===== src/rtl/interface_read_if.sv =====
// Bundle for the FFT read-side bank interface: request channel, bank read port,
// butterfly (HRMF) output pair, external FIFO port and conflict error.
interface interface_read_if #(
    parameter int DW = 64,
    parameter int AW = 10
);
    logic          req_valid;
    logic          req_ready;
    logic [AW-1:0] req_addr0;
    logic [AW-1:0] req_addr1;
    logic          req_dst;
    logic          rden;
    logic [AW-2:0] raddr0;
    logic [AW-2:0] raddr1;
    logic [DW-1:0] rdata0;
    logic [DW-1:0] rdata1;
    logic [DW-1:0] q0_hrmf;
    logic [DW-1:0] q1_hrmf;
    logic          valid_hrmf;
    logic [DW-1:0] q0_extn;
    logic [DW-1:0] q1_extn;
    logic          valid_extn;
    logic          ready_extn;
    logic          err;

    modport master (
        input  req_valid, req_addr0, req_addr1, req_dst, rdata0, rdata1, ready_extn,
        output req_ready, rden, raddr0, raddr1, q0_hrmf, q1_hrmf, valid_hrmf,
               q0_extn, q1_extn, valid_extn, err
    );

    modport slave (
        output req_valid, req_addr0, req_addr1, req_dst, rdata0, rdata1, ready_extn,
        input  req_ready, rden, raddr0, raddr1, q0_hrmf, q1_hrmf, valid_hrmf,
               q0_extn, q1_extn, valid_extn, err
    );
endinterface


===== src/rtl/interface_read.sv =====
// Read side of the FFT bank memory: parity-based bank mapping, fixed-latency return,
// and delivery to the butterfly or to a credit-protected first-word-fall-through FIFO.
module interface_read #(
    parameter int DW         = 64,
    parameter int AW         = 10,
    parameter int RD_LAT     = 2,
    parameter int FIFO_DEPTH = 4
) (
    input  logic              clk,
    input  logic              rst,
    interface_read_if.master  bus
);
    localparam int PW = $clog2(FIFO_DEPTH);
    localparam int CW = PW + 1;
    localparam int BW = AW - 1;

    function automatic logic bank_of(input logic [AW-1:0] addr);
        return ^addr;
    endfunction

    logic [RD_LAT:0] vld_pipe_r;
    logic [RD_LAT:0] sel_pipe_r;
    logic [RD_LAT:0] dst_pipe_r;
    logic [BW-1:0]   raddr0_r;
    logic [BW-1:0]   raddr1_r;
    logic            err_r;
    logic            req_ready_r;
    logic [DW-1:0]   q0_hrmf_r;
    logic [DW-1:0]   q1_hrmf_r;
    logic            valid_hrmf_r;
    logic [DW-1:0]   q0_extn_r;
    logic [DW-1:0]   q1_extn_r;
    logic            valid_extn_r;
    logic [DW-1:0]   fifo0_r [FIFO_DEPTH];
    logic [DW-1:0]   fifo1_r [FIFO_DEPTH];
    logic [PW-1:0]   wr_ptr_r;
    logic [PW-1:0]   rd_ptr_r;
    logic [CW-1:0]   fifo_count_r;
    logic [CW-1:0]   inflight_r;

    logic            sel_s;
    logic            conflict_s;
    logic            accept_s;
    logic            issue_s;
    logic            accept_extn_s;
    logic            ret_s;
    logic [DW-1:0]   ret_q0_s;
    logic [DW-1:0]   ret_q1_s;
    logic            push_s;
    logic            pop_s;
    logic [CW-1:0]   count_nxt_s;
    logic [CW-1:0]   inflight_nxt_s;
    logic [CW:0]     credit_used_s;
    logic [PW-1:0]   rd_ptr_nxt_s;
    logic            head_from_push_s;
    logic [DW-1:0]   head_q0_s;
    logic [DW-1:0]   head_q1_s;

    // Request decode, return-side swap, FIFO/credit next-state
    always_comb begin
        sel_s          = bank_of(bus.req_addr0);
        conflict_s     = (sel_s == bank_of(bus.req_addr1));
        accept_s       = bus.req_valid && req_ready_r;
        issue_s        = accept_s && !conflict_s;
        accept_extn_s  = issue_s && !bus.req_dst;
        ret_s          = vld_pipe_r[RD_LAT];
        ret_q0_s       = sel_pipe_r[RD_LAT] ? bus.rdata1 : bus.rdata0;
        ret_q1_s       = sel_pipe_r[RD_LAT] ? bus.rdata0 : bus.rdata1;
        push_s         = ret_s && !dst_pipe_r[RD_LAT];
        pop_s          = valid_extn_r && bus.ready_extn;
        count_nxt_s    = fifo_count_r + CW'(push_s) - CW'(pop_s);
        inflight_nxt_s = inflight_r + CW'(accept_extn_s) - CW'(push_s);
        credit_used_s  = {1'b0, count_nxt_s} + {1'b0, inflight_nxt_s};
        rd_ptr_nxt_s   = rd_ptr_r + PW'(pop_s);
        // A push lands at the head when the FIFO is (or is about to become) empty
        head_from_push_s = push_s && (fifo_count_r == CW'(pop_s));
        if (head_from_push_s) begin
            head_q0_s = ret_q0_s;
            head_q1_s = ret_q1_s;
        end else begin
            head_q0_s = fifo0_r[rd_ptr_nxt_s];
            head_q1_s = fifo1_r[rd_ptr_nxt_s];
        end
    end

    // Issue stage: bank addresses, conflict error and the SEL/DST return pipeline
    always_ff @(posedge clk) begin
        if (rst) begin
            vld_pipe_r <= {(RD_LAT+1){1'b0}};
            sel_pipe_r <= {(RD_LAT+1){1'b0}};
            dst_pipe_r <= {(RD_LAT+1){1'b0}};
            raddr0_r   <= {BW{1'b0}};
            raddr1_r   <= {BW{1'b0}};
            err_r      <= 1'b0;
        end else begin
            vld_pipe_r <= {vld_pipe_r[RD_LAT-1:0], issue_s};
            sel_pipe_r <= {sel_pipe_r[RD_LAT-1:0], sel_s};
            dst_pipe_r <= {dst_pipe_r[RD_LAT-1:0], bus.req_dst};
            err_r      <= accept_s && conflict_s;
            if (issue_s) begin
                raddr0_r <= sel_s ? bus.req_addr1[AW-1:1] : bus.req_addr0[AW-1:1];
                raddr1_r <= sel_s ? bus.req_addr0[AW-1:1] : bus.req_addr1[AW-1:1];
            end
        end
    end

    // Butterfly output: one strobe per returned HRMF pair, data held between strobes
    always_ff @(posedge clk) begin
        if (rst) begin
            q0_hrmf_r    <= {DW{1'b0}};
            q1_hrmf_r    <= {DW{1'b0}};
            valid_hrmf_r <= 1'b0;
        end else begin
            valid_hrmf_r <= ret_s && dst_pipe_r[RD_LAT];
            if (ret_s && dst_pipe_r[RD_LAT]) begin
                q0_hrmf_r <= ret_q0_s;
                q1_hrmf_r <= ret_q1_s;
            end
        end
    end

    // FIFO control, registered head and credit-based request ready
    always_ff @(posedge clk) begin
        if (rst) begin
            wr_ptr_r     <= {PW{1'b0}};
            rd_ptr_r     <= {PW{1'b0}};
            fifo_count_r <= {CW{1'b0}};
            inflight_r   <= {CW{1'b0}};
            valid_extn_r <= 1'b0;
            q0_extn_r    <= {DW{1'b0}};
            q1_extn_r    <= {DW{1'b0}};
            req_ready_r  <= 1'b0;
        end else begin
            wr_ptr_r     <= wr_ptr_r + PW'(push_s);
            rd_ptr_r     <= rd_ptr_nxt_s;
            fifo_count_r <= count_nxt_s;
            inflight_r   <= inflight_nxt_s;
            valid_extn_r <= (count_nxt_s != {CW{1'b0}});
            if (count_nxt_s != {CW{1'b0}}) begin
                q0_extn_r <= head_q0_s;
                q1_extn_r <= head_q1_s;
            end
            req_ready_r  <= (credit_used_s < (CW+1)'(FIFO_DEPTH));
        end
    end

    // FIFO storage; pointers alone define occupancy, so no reset is needed here
    always_ff @(posedge clk) begin
        if (push_s) begin
            fifo0_r[wr_ptr_r] <= ret_q0_s;
            fifo1_r[wr_ptr_r] <= ret_q1_s;
        end
    end

    assign bus.req_ready  = req_ready_r;
    assign bus.rden       = vld_pipe_r[0];
    assign bus.raddr0     = raddr0_r;
    assign bus.raddr1     = raddr1_r;
    assign bus.err        = err_r;
    assign bus.q0_hrmf    = q0_hrmf_r;
    assign bus.q1_hrmf    = q1_hrmf_r;
    assign bus.valid_hrmf = valid_hrmf_r;
    assign bus.q0_extn    = q0_extn_r;
    assign bus.q1_extn    = q1_extn_r;
    assign bus.valid_extn = valid_extn_r;
endmodule


===== src/flat_wrapper.sv =====
// flat-port wrapper written by rule: the top's interface ports become plain ports
module interface_read_flat 
#(
    parameter int DW         = 64,
    parameter int AW         = 10,
    parameter int RD_LAT     = 2,
    parameter int FIFO_DEPTH = 4
)
  (clk, rst, bus_req_valid, bus_req_addr0, bus_req_addr1, bus_req_dst, bus_rdata0, bus_rdata1, bus_ready_extn, bus_req_ready, bus_rden, bus_raddr0, bus_raddr1, bus_q0_hrmf, bus_q1_hrmf, bus_valid_hrmf, bus_q0_extn, bus_q1_extn, bus_valid_extn, bus_err);
  interface_read_if #(.DW(DW), .AW(AW)) bus_i ();
  input  logic clk;
  input  logic rst;
  input wire logic [$bits(bus_i.req_valid)-1:0] bus_req_valid;
  input wire logic [$bits(bus_i.req_addr0)-1:0] bus_req_addr0;
  input wire logic [$bits(bus_i.req_addr1)-1:0] bus_req_addr1;
  input wire logic [$bits(bus_i.req_dst)-1:0] bus_req_dst;
  input wire logic [$bits(bus_i.rdata0)-1:0] bus_rdata0;
  input wire logic [$bits(bus_i.rdata1)-1:0] bus_rdata1;
  input wire logic [$bits(bus_i.ready_extn)-1:0] bus_ready_extn;
  output wire logic [$bits(bus_i.req_ready)-1:0] bus_req_ready;
  output wire logic [$bits(bus_i.rden)-1:0] bus_rden;
  output wire logic [$bits(bus_i.raddr0)-1:0] bus_raddr0;
  output wire logic [$bits(bus_i.raddr1)-1:0] bus_raddr1;
  output wire logic [$bits(bus_i.q0_hrmf)-1:0] bus_q0_hrmf;
  output wire logic [$bits(bus_i.q1_hrmf)-1:0] bus_q1_hrmf;
  output wire logic [$bits(bus_i.valid_hrmf)-1:0] bus_valid_hrmf;
  output wire logic [$bits(bus_i.q0_extn)-1:0] bus_q0_extn;
  output wire logic [$bits(bus_i.q1_extn)-1:0] bus_q1_extn;
  output wire logic [$bits(bus_i.valid_extn)-1:0] bus_valid_extn;
  output wire logic [$bits(bus_i.err)-1:0] bus_err;
  assign bus_i.req_valid = bus_req_valid;
  assign bus_i.req_addr0 = bus_req_addr0;
  assign bus_i.req_addr1 = bus_req_addr1;
  assign bus_i.req_dst = bus_req_dst;
  assign bus_i.rdata0 = bus_rdata0;
  assign bus_i.rdata1 = bus_rdata1;
  assign bus_i.ready_extn = bus_ready_extn;
  assign bus_req_ready = bus_i.req_ready;
  assign bus_rden = bus_i.rden;
  assign bus_raddr0 = bus_i.raddr0;
  assign bus_raddr1 = bus_i.raddr1;
  assign bus_q0_hrmf = bus_i.q0_hrmf;
  assign bus_q1_hrmf = bus_i.q1_hrmf;
  assign bus_valid_hrmf = bus_i.valid_hrmf;
  assign bus_q0_extn = bus_i.q0_extn;
  assign bus_q1_extn = bus_i.q1_extn;
  assign bus_valid_extn = bus_i.valid_extn;
  assign bus_err = bus_i.err;
  interface_read #(.DW(DW), .AW(AW), .RD_LAT(RD_LAT), .FIFO_DEPTH(FIFO_DEPTH)) u_core (.clk(clk), .rst(rst), .bus(bus_i));
endmodule

===== config.mk =====
export PLATFORM = asap7
export DESIGN_NAME = interface_read_flat
export DESIGN_NICKNAME = d
export VERILOG_FILES = /design/src/rtl/interface_read_if.sv /design/src/rtl/interface_read.sv /design/src/flat_wrapper.sv
export SDC_FILE = /design/constraint.sdc
export NUM_CORES = 1
export LEC_CHECK = 0
export BUFFER_PORTS_ARGS = -buffer_cell BUFx2_ASAP7_75t_R
export CAP_MARGIN = 20
export CORE_MARGIN = 1
export CORE_UTILIZATION = 45
export CORNER = TC
export CTS_BUF_LIST = BUFx2_ASAP7_75t_R BUFx4_ASAP7_75t_R BUFx8_ASAP7_75t_R
export DETAILED_ROUTE_END_ITERATION = 7
export PLACE_DENSITY_LB_ADDON = 0.25
export SETUP_SLACK_MARGIN = 15.0
export SYNTH_ARGS = -nofsm -noshare
export SYNTH_HDL_FRONTEND = slang
export SYNTH_SLANG_ARGS = --single-unit

===== constraint.sdc =====
# times in ps, capacitances in fF
create_clock -name clk -period 425 [get_ports clk]
set_clock_uncertainty 20 [all_clocks]
set_input_delay 21.25 -clock clk [delete_from_list [all_inputs] [get_ports clk]]
set_output_delay 21.25 -clock clk [all_outputs]
set_load 10 [all_outputs]

==> results of run 1 <==
## path summary, 6_finish.rpt
kind	start	endpoint	slack, ps	cells past startpoint
worst max-delay path	u_core.bus.valid_extn$_SDFF_PP0_	u_core.bus.q0_extn[37]$_SDFFE_PP0P_	1	12
worst min-delay path	bus_rdata1[35]	u_core.fifo0_r[1][35]$_DFFE_PP_	8	5
worst max register to register	u_core.bus.valid_extn$_SDFF_PP0_	u_core.bus.q0_extn[37]$_SDFFE_PP0P_	1	12
worst min register to register	u_core.vld_pipe_r[1]$_SDFF_PP0_	u_core.vld_pipe_r[2]$_SDFF_PP0_	28	1
## area by class of cell
type,instances,area (µm²)
inverters,544,23.90
flip-flops and latches,809,235.9
clock inverters,13,1.196
fillers,6006,550.5
well taps,318,9.273
repair buffers,1077,86.75
multi-input cells,2593,253.0
clock buffers,150,22.67
## cells by family (layout without fill, tap and decap cells)
| family | after synthesis | in the layout | synth area share (%) |
|---|---|---|---|
| fa+ha+maj | 2 | 2 | 0.07587 |
| xor+xnor | 31 | 31 | 0.9348 |
| flops | 809 | 809 | 43.84 |
| simple gates | 1382 | 1382 | 22.53 |
| compound gates | 1178 | 1178 | 23.44 |
| buf+inv | 882 | 1784 | 9.183 |
## cell usage after synthesis (3+ instances only)
library cell	count	area (µm²)
AND2x2	175	15.31
AND3x1	4	0.3499
AO21x1	130	11.37
AO32x1	128	14.93
BUFx2	293	21.36
BUFx3	37	3.237
BUFx4f	5	0.5832
BUFx6f	3	0.4374
DFFHQNx1	809	235.9
INVx1	544	23.79
NAND2x1	902	78.91
NOR2x1	13	1.137
OA211x2	404	47.12
OA21x2	513	52.36
OR2x2	131	11.46
OR3x1	135	11.81
OR4x1	19	1.939
XNOR2x1	4	0.6998
XNOR2x2	25	4.010
## worst min-delay path, cell delays in order
cell and delay (ps):
BUFx2 15, BUFx2 18, BUFx2 17, AO21x1 35, OA21x2 31
## where the power goes
part | internal (µW) | switching, µW | leakage [µW]
combinational | 1360 | 1440 | 0.433
clock | 1000 | 809 | 0.0309
sequential | 2850 | 170 | 0.179
## registers in the layout (all words and copies together), names as in the netlist, 2 cells and up
register,count
u_core.wr_ptr_r,2
u_core.rd_ptr_r,2
u_core.bus.raddr0,9
u_core.fifo1_r,256
u_core.sel_pipe_r,3
u_core.fifo_count_r,3
u_core.vld_pipe_r,3
u_core.bus.q1_extn,64
u_core.dst_pipe_r,3
u_core.bus.q1_hrmf,64
u_core.fifo0_r,256
u_core.bus.q0_extn,64
u_core.bus.raddr1,9
u_core.bus.q0_hrmf,64
u_core.inflight_r,3
## metrics by stage
stage	total power [µW]	utilization [%]	setup TNS, ps	worst slack [ps]
floorplan	5251	-	-835.5	-8.175
global placement	5645	48.09	-9.671	-1.229
detailed placement	5654	48.09	-27.59	-2.860
CTS	7625	53.42	0	7.878
global route	7853	53.48	-337.9	-8.445
finish	7635	53.48	0	1.352
## placed cells by master (no fill, tap or decap), types with 4 or more instances in the layout
cell type  synthesis  final
AND2x2           175    173
OR3x1            135    135
OA211x2          404    404
BUFx10             0     10
BUFx2            293    977
INVx1            544    541
OA21x2           513    513
XNOR2x2           25     25
NOR2x1            13     13
OR4x1             19     19
AO21x1           130    130
BUFx6f             3     50
NAND2x1          902    902
BUFx8              0    115
BUFx3             37     64
BUFx12f            0      7
OR2x2            131    131
INVx3              0      8
XNOR2x1            4      4
DFFHQNx1         809    808
INVx2              0      4
AO32x1           128    128
## repair_timing
| action | 4_1_cts | 5_1_grt |
|---|---|---|
| resized for setup | 28 | 2 |
| setup buffers | 2 | 2 |
| hold buffers | 509 | 2 |
| pin swaps | 3 | 17 |
| endpoints found under the setup margin | 113 | 128 |
| cloned | 6 | 1 |
| endpoints found under the hold margin | 795 | 5 |
## per-layer routing
metal,GRT usage (%),part of all wire [%]
M2,28.37,39
M3,23.99,47
M4,3.779,10
M5,2.403,2.7
M6,0,0
M7,0,0
==> results_dict.tcl, run 1 <==
set metrics [dict create \
    numClockSinks 809 \
    leakagePower_uw 0.6429 \
    wl_um 13770 \
    slew_headroom_pct 22.97 \
    h-tree-depth 3 \
    max-clock-path-buffers 3 \
    nNetsFinal 5276 \
    synth.distinct_cells 25 \
    syn_inst 4284 \
    crit_path_cell_trace "INVx3 -> AND2x4 -> XNOR2x2 -> AND2x4 -> FAx1 -> XNOR2x2 -> XNOR2x2 -> NOR2x1 -> AND3x4 -> BUFx12f -> BUFx12f -> AO32x1" \
    chipHeight_um 36.58 \
    tightest_slew_ps 246.5 \
    arrival_ps 485 \
    slew_viol_final 0 \
    stdcell_area_um2 632.7 \
    hpwl_um 8792 \
    insertion_delay_ps 98 \
    via_count 40800 \
    async_flop_share_pct 0 \
    start_util_pct 45.48 \
    dpl-instance-area_um2 569.0 \
    dr.pass1.iters 4 \
    port_buffers 431 \
    crit_path_max_fanout 13 \
    rows 127 \
    ys.flop_type "DFFHQNx1" \
    stdcell_count 5504 \
    cts-buffers-inserted 96 \
    slowest_delay_ps 60 \
    status "finished, final reports clean" \
    tritoncts "built" \
    synth.ff_latch_count 809 \
    viasPerCell 7.413 \
    critPathTopFamily "XOR/XNOR gates" \
    hold_viol_final 0 \
    die_w_um 36.58 \
    drive_gt1_share_pct 48.13 \
    grt_max_degree 91 \
    cts_root_buf "BUFx8" \
    syn_to_final_growth_pct 17.59 \
    die_area_mm2 0.001338 \
    grt_pass1_wl_um 20460 \
    wl_m3_um 6534 \
    critPathBufInv 3 \
    finalCriticalPeriod_ps 423.6 \
    drtIter0Drc 940 \
    power.density_mw_per_mm2 12070 \
    syn-mean-instance-area_um2 0.1256 \
    grtUsageTotal_pct 11.99 \
    cp_common_cell "XNOR2x2" \
    endpoint_kind "register" \
    ir_worst_vdd_uv 4182 \
    grt-ovfl-total 0 \
    holdWs_ps 7.869 \
    cpMaxStageDelayCell "DFFHQNx1" \
    io_pins 432 \
    grt_pass1_vias 35960 \
    timing.fmax_ghz 2.360 \
    m4_length_um 1443 \
    crit_required_ps 486 \
    ys_seq_area_share_pct 43.84 \
    dpl.cell_count 4820 \
    fin_crit_sh_pct 99.68 \
    syn_area_um2 538.1 \
    clk_pin_slew_worst_paths_ps 16 \
    finalWeightedCongestion 0.5706 \
    drc 0 \
    rsz0062_at_grt "yes" \
    crit_path_start_kind "register" \
    core_area_mm2 0.001183 \
    wl_m2_um 5416 \
    antenna_cells 0 \
    synth_nets 4439 \
    ant_nets 0 \
    ys_warn_count 1 \
    cap_violations 0 \
    hp-class "in -> reg" \
    wl_per_cell_um 2.501 \
    path_class "reg -> reg" \
    setup_viol 0 \
]
Note: power is estimated with default switching activity, not from simulation.
==> run 2: changes to the inputs <==
--- a/config.mk
+++ b/config.mk
@@ -13,7 +13,6 @@
 export CTS_BUF_LIST = BUFx2_ASAP7_75t_R BUFx4_ASAP7_75t_R BUFx8_ASAP7_75t_R
 export DETAILED_ROUTE_END_ITERATION = 7
 export PLACE_DENSITY_LB_ADDON = 0.25
-export SETUP_SLACK_MARGIN = 15.0
 export SYNTH_ARGS = -nofsm -noshare
 export SYNTH_HDL_FRONTEND = slang
 export SYNTH_SLANG_ARGS = --single-unit
==> run 2 against run 1 <==
  * The run now ends with max-slew violations unresolved
  * Die area did not move
  * Sequential cell count did not move
  * Register-to-register slack improved by 2 ps
  * Worst setup slack improved by 1.9 ps
  * Routed wire length rose by 0.96%
  * First-iteration DRC count rose by 2.0%
  * Largest cell class unchanged
==> results_dict.tcl, run 2 (synthesis results as in run 1) <==
set metrics [dict create \
    ir_worst_vdd_uv 3706 \
    grtUsageTotal_pct 12.07 \
    arrival_ps 485 \
    violations "max-slew violations" \
    m4_length_um 1404 \
    p_sw_uw 2438 \
    cts-buffers-inserted 96 \
    worstSetupStartpoint "u_core.bus.valid_extn$_SDFF_PP0_" \
    p_clk_share_pct 24.3 \
    antenna_cells 0 \
    io_pins 432 \
    stdcell_area_um2 633.0 \
    grt-ovfl-total 0 \
    hp-class "in -> reg" \
    most-common-layout-cells "970 x BUFx2, 902 x NAND2x1, 808 x DFFHQNx1" \
    cts_root_buf "BUFx8" \
    wl_m2_um 5440 \
    wl_per_cell_um 2.524 \
    grt_pass1_vias 35950 \
    rows 127 \
    h-tree-depth 3 \
    core_area_mm2 0.001183 \
    crit_required_ps 488 \
    path_class "reg -> reg" \
    largestRegisters "u_core.fifo0_r: 256 flops, u_core.fifo1_r: 256 flops" \
    die_area_mm2 0.001338 \
    wl_m3_um 6679 \
    timing.fmax_ghz 2.371 \
    tightest_slew_ps 364.8 \
    nNetsFinal 5271 \
    multi_input_area_um2 253.0 \
    cap_violations 0 \
    max-clock-path-buffers 3 \
    p_int_uw 5240 \
    grt_pass1_wl_um 20570 \
    leakagePower_uw 0.6427 \
    crit_path_max_fanout 10 \
    via_count 40650 \
    fin_crit_sh_pct 99.23 \
    dpl.cell_count 4816 \
    slew_headroom_pct -13.99 \
    clk_pin_slew_worst_paths_ps 15 \
    switching_share_pct 31.75 \
    drtIter0Drc 959 \
    stdcell_count 5507 \
    chipHeight_um 36.58 \
    finalCriticalPeriod_ps 421.7 \
    slew_viol_final 52 \
    start_util_pct 45.48 \
    viasPerCell 7.382 \
    syn_to_final_growth_pct 17.64 \
    status "finished with violations" \
    drc 0 \
    hpwl_um 8924 \
    top_layer "M5" \
    hold_viol_final 0 \
    wl_um 13900 \
    dr.pass1.iters 4 \
    port_buffers 431 \
    regArea_um2 235.9 \
    final_common_cell "BUFx2" \
    setup_viol 0 \
    die_w_um 36.58 \
    numClockSinks 809 \
    combPwrFrac_pct 36.4 \
    grt_max_degree 119 \
    fillers 6067 \
    rsz0062_at_grt "yes" \
    insertion_delay_ps 99 \
    tritoncts "built" \
    ant_nets 0 \
    power.density_mw_per_mm2 12130 \
    finalWeightedCongestion 0.5703 \
    dpl-instance-area_um2 568.9 \
    crit_path_start_kind "register" \
    hold_start "bus_rdata1[49]" \
    drive_gt1_share_pct 48.16 \
    reg2reg_from "u_core.bus.valid_extn$_SDFF_PP0_" \
    p_seq_share_pct 39.3 \
    endpoint_kind "register" \
]
run 2: changes by cell type in the layout (fill, tap and decap cells not counted), sizes merged:
cell     delta
CKINVDC     -1
BUF         -1
INV         +5
run 2: worst max-delay path, cell delays in order (launching register included):
cell and delay [ps]:
DFFHQNx1 60, INVx3 13, AND2x4 20, XNOR2x2 37, AND2x4 20, FAx1 22
XNOR2x2 43, XNOR2x2 31, NOR2x1 16, AND3x4 33, BUFx6f 22, BUFx3 32
AO32x1 28
run 2: worst paths after layout:
check / depth (start not counted) / to / slack, ps
worst max-delay path: 12 / u_core.bus.q0_extn[53]$_SDFFE_PP0P_ / 3
worst min-delay path: 5 / u_core.fifo1_r[0][49]$_DFFE_PP_ / 7
worst max register to register: 12 / u_core.bus.q0_extn[53]$_SDFFE_PP0P_ / 3
worst min register to register: 1 / u_core.vld_pipe_r[2]$_SDFF_PP0_ / 26
run 2: repair_timing:
| item | 4_1_cts | 5_1_grt |
|---|---|---|
| setup endpoints to repair | 20 | 81 |
| pin swaps | 0 | 16 |
| resized for setup | 4 | 16 |
| setup buffers | 0 | 9 |
| hold buffers | 504 | 1 |
| endpoints found under the hold margin | 784 | 1 |
| gates cloned | 0 | 6 |
run 2: power by group through the flow:
stage / Sequential, µW / Combinational [µW] / Clock (µW)
after floorplan: 3080 / 2170 / 0
after global placement: 3100 / 2550 / 0
after detailed placement: 3090 / 2560 / 0
after CTS: 3020 / 2710 / 1870
after global routing: 3040 / 2910 / 1950
final: 3020 / 2800 / 1860
run 2: layout make-up:
type                            count  area share (%)
Clock buffer                      154           3.724
Clock inverter                     17          0.1889
Inverter                          544           3.775
Multi-Input combinational cell   2593           39.97
Sequential cell                   809           37.27
Tap cell                          318           1.465
Timing Repair Buffer             1072           13.61
run 2: stage by stage:
stage	TNS, ps	setup WS (ps)	total power [µW]	util [%]	hold WS [ps]
final	0	3.289	7679	53.50	7.242
after global routing	-277.7	-7.398	7898	53.50	0.1553
after CTS	0	0.7128	7609	53.31	0.1155
after detailed placement	-53.53	-4.228	5657	48.08	24.06
after global placement	-34.29	-3.098	5648	48.08	23.52
after floorplan	-824.8	-8.181	5249	-	-1.340
run 2: layer usage:
layer  GRT usage [%]  up-vias
M7                 0        -
M6                 0        0
M5             2.226        0
M4             3.685      344
M3             24.56     2279
M2             28.33    22320
M1                 -    15710
==> run 3: changes to the inputs <==
--- a/config.mk
+++ b/config.mk
@@ -13,6 +13,8 @@
 export CTS_BUF_LIST = BUFx2_ASAP7_75t_R BUFx4_ASAP7_75t_R BUFx8_ASAP7_75t_R
 export DETAILED_ROUTE_END_ITERATION = 7
 export PLACE_DENSITY_LB_ADDON = 0.25
+export RECOVER_POWER = 50
+export REMOVE_ABC_BUFFERS = 1
 export SYNTH_ARGS = -nofsm -noshare
 export SYNTH_HDL_FRONTEND = slang
 export SYNTH_SLANG_ARGS = --single-unit
==> run 3 against run 2 <==
  * The run ends with negative setup slack unresolved
  * Critical path type unchanged
  * Combinational power about the same
  * Highest routed layer unchanged
  * Die area unchanged
  * Worst setup slack worse by 5.1 ps
==> results_dict.tcl, run 3 (synthesis results as in run 1) <==
set metrics [dict create \
    timing.fmax_ghz 2.343 \
    arrival_ps 489 \
    power.total_uw 7649 \
    clk_pin_slew_worst_paths_ps 15 \
    core_area_mm2 0.001183 \
    combPwrFrac_pct 36.2 \
    crit_path_max_fanout 10 \
    ir_worst_vdd_uv 4432 \
    leakagePower_uw 0.6480 \
    hpwl_um 7570 \
    finalWorstSetupSlack_ps -1.825 \
    cp-endpoint "u_core.bus.q0_extn[23]$_SDFFE_PP0P_" \
    crit_required_ps 487 \
    die_w_um 36.58 \
    power.density_mw_per_mm2 11990 \
    holdWs_ps 8.049 \
    chipHeight_um 36.58 \
    p_clk_share_pct 24.4 \
    p_sw_uw 2373 \
    fillers 6119 \
    p_seq_share_pct 39.5 \
    tightest_slew_ps 272.0 \
    hold_viol_final 0 \
    most-common-layout-cells "1047 x BUFx2, 902 x NAND2x1, 808 x DFFHQNx1" \
    numClockSinks 809 \
    drtIter0Drc 793 \
    port_buffers 431 \
    max-clock-path-buffers 3 \
    wl_um 12120 \
    grt_pass1_wl_um 18750 \
    drc 0 \
    slew_headroom_pct 15.01 \
    grt_pass1_vias 36160 \
    path_class "reg -> reg" \
    grt-ovfl-total 0 \
    setup_viol 17 \
    cap_violations 0 \
    grt_max_degree 107 \
    rows 127 \
    crit_path_start_kind "register" \
    dr.pass1.iters 4 \
    post-route-util_pct 53.93 \
    p_int_uw 5276 \
    h-tree-depth 3 \
    rrSetupSlack_ps -2 \
    finalWeightedCongestion 0.5427 \
    rsz0062_at_grt "yes" \
    cts_root_buf "BUFx8" \
    slew_viol_final 0 \
    syn_to_final_growth_pct 18.58 \
    largestRegisters "u_core.fifo0_r: 256 flops, u_core.fifo1_r: 256 flops" \
    reg2reg_from "u_core.bus.valid_extn$_SDFF_PP0_" \
    viasPerCell 7.189 \
    io_pins 432 \
    ant_nets 0 \
    grtUsageTotal_pct 10.61 \
    r2r-end "u_core.bus.q0_extn[23]$_SDFFE_PP0P_" \
    worstSetupStartpoint "u_core.bus.valid_extn$_SDFF_PP0_" \
    worstRegToRegCells 12 \
    start_util_pct 45.48 \
    switching_share_pct 31.02 \
    via_count 40110 \
    insertion_delay_ps 97 \
    wl_per_cell_um 2.172 \
    status "finished with violations" \
    drive_gt1_share_pct 48.81 \
    endpoint_kind "register" \
    finalCriticalPeriod_ps 426.8 \
    fin_crit_sh_pct 100.4 \
    tritoncts "built" \
    violations "negative setup slack" \
    cts-buffers-inserted 96 \
    final_common_cell "BUFx2" \
    hp-class "in -> reg" \
    nNetsFinal 5343 \
    antenna_cells 0 \
    die_area_mm2 0.001338 \
]
[run 3: changes by cell type in the layout (fill, tap and decap cells not counted), moves of 2 or more]
cell | before | now
BUFx10 | 11 | 9
BUFx12f | 5 | 11
BUFx2 | 970 | 1047
BUFx24 | 3 | 1
INVx1 | 541 | 544
INVx2 | 10 | 6
INVx3 | 6 | 3
INVx6 | 2 | 0
[run 3: power groups by stage]
stage	Sequential (µW)	Clock, µW	Combinational (µW)
2_1_floorplan	3080	0	2260
3_3_place_gp	3090	0	2510
3_5_place_dp	3090	0	2520
4_1_cts	3020	1880	2720
5_1_grt	3030	1960	2890
6_report	3020	1860	2770
[run 3: final cells by class]
type / instances / area [µm²] / area share, %
Multi-Input combinational cell: 2593 / 253.0 / 39.65
Sequential cell: 809 / 235.9 / 36.98
Timing Repair Buffer: 1144 / 91.15 / 14.29
Clock buffer: 161 / 24.29 / 3.807
Inverter: 544 / 23.79 / 3.729
Tap cell: 318 / 9.273 / 1.453
Clock inverter: 10 / 0.6561 / 0.1028
[run 3: through the flow]
step	instances	setup WS, ps	cell area [µm²]	TNS (ps)
2_1_floorplan	3946	-733.0	512.5	-507298
3_3_place_gp	4825	-16.44	568.9	-860.3
3_5_place_dp	4825	-17.35	568.9	-944.0
4_1_cts	5573	2.431	637.0	0
5_1_grt	5579	-16.48	638.1	-795.8
6_report	5579	-1.825	638.1	-16.71
[run 3: metal layers]
metal	global-route usage, %	wire length (µm)	vias up
M2	25.99	5061	21940
M5	2.247	363	0
M3	21.05	5707	1945
M1	-	-	15860
M4	2.470	987	369
M7	0	0	-
M6	0	0	0
[run 3: worst min path at each step]
stage | depth (start not counted) | startpoint | to | slack (ps)
6_report | 5 | bus_rdata0[51] | u_core.fifo0_r[3][51]$_DFFE_PP_ | 8
3_3_place_gp | 2 | bus_req_valid | u_core.bus.err$_SDFF_PP0_ | 25
4_1_cts | 6 | bus_rdata1[36] | u_core.fifo0_r[0][36]$_DFFE_PP_ | 0.05
2_1_floorplan | 1 | rst | u_core.inflight_r[0]$_SDFF_PP0_ | -4
3_5_place_dp | 2 | bus_req_valid | u_core.bus.err$_SDFF_PP0_ | 24
5_1_grt | 6 | bus_req_addr0[4] | u_core.bus.raddr0[3]$_SDFFE_PP0P_ | 1
[run 3: critical path, cell delays in order (launching register included)]
cell,delay (ps)
DFFHQNx1,54
INVx1,16
AND2x2,23
XNOR2x2,37
AND2x4,20
FAx1,23
XNOR2x2,42
XNOR2x2,30
NOR2x1,16
AND3x4,36
BUFx12f,22
BUFx12f,28
AO32x1,25
[run 3: what timing repair did]
| action | in CTS | in global routing |
|---|---|---|
| gates resized for setup | 16 | 11 |
| endpoints found under the setup margin | 89 | 102 |
| setup buffers | 1 | 3 |
| hold buffers | 573 | 0 |
| pin swaps | 3 | 12 |
| gates cloned | 3 | 4 |
| endpoints found under the hold margin | 802 | 0 |
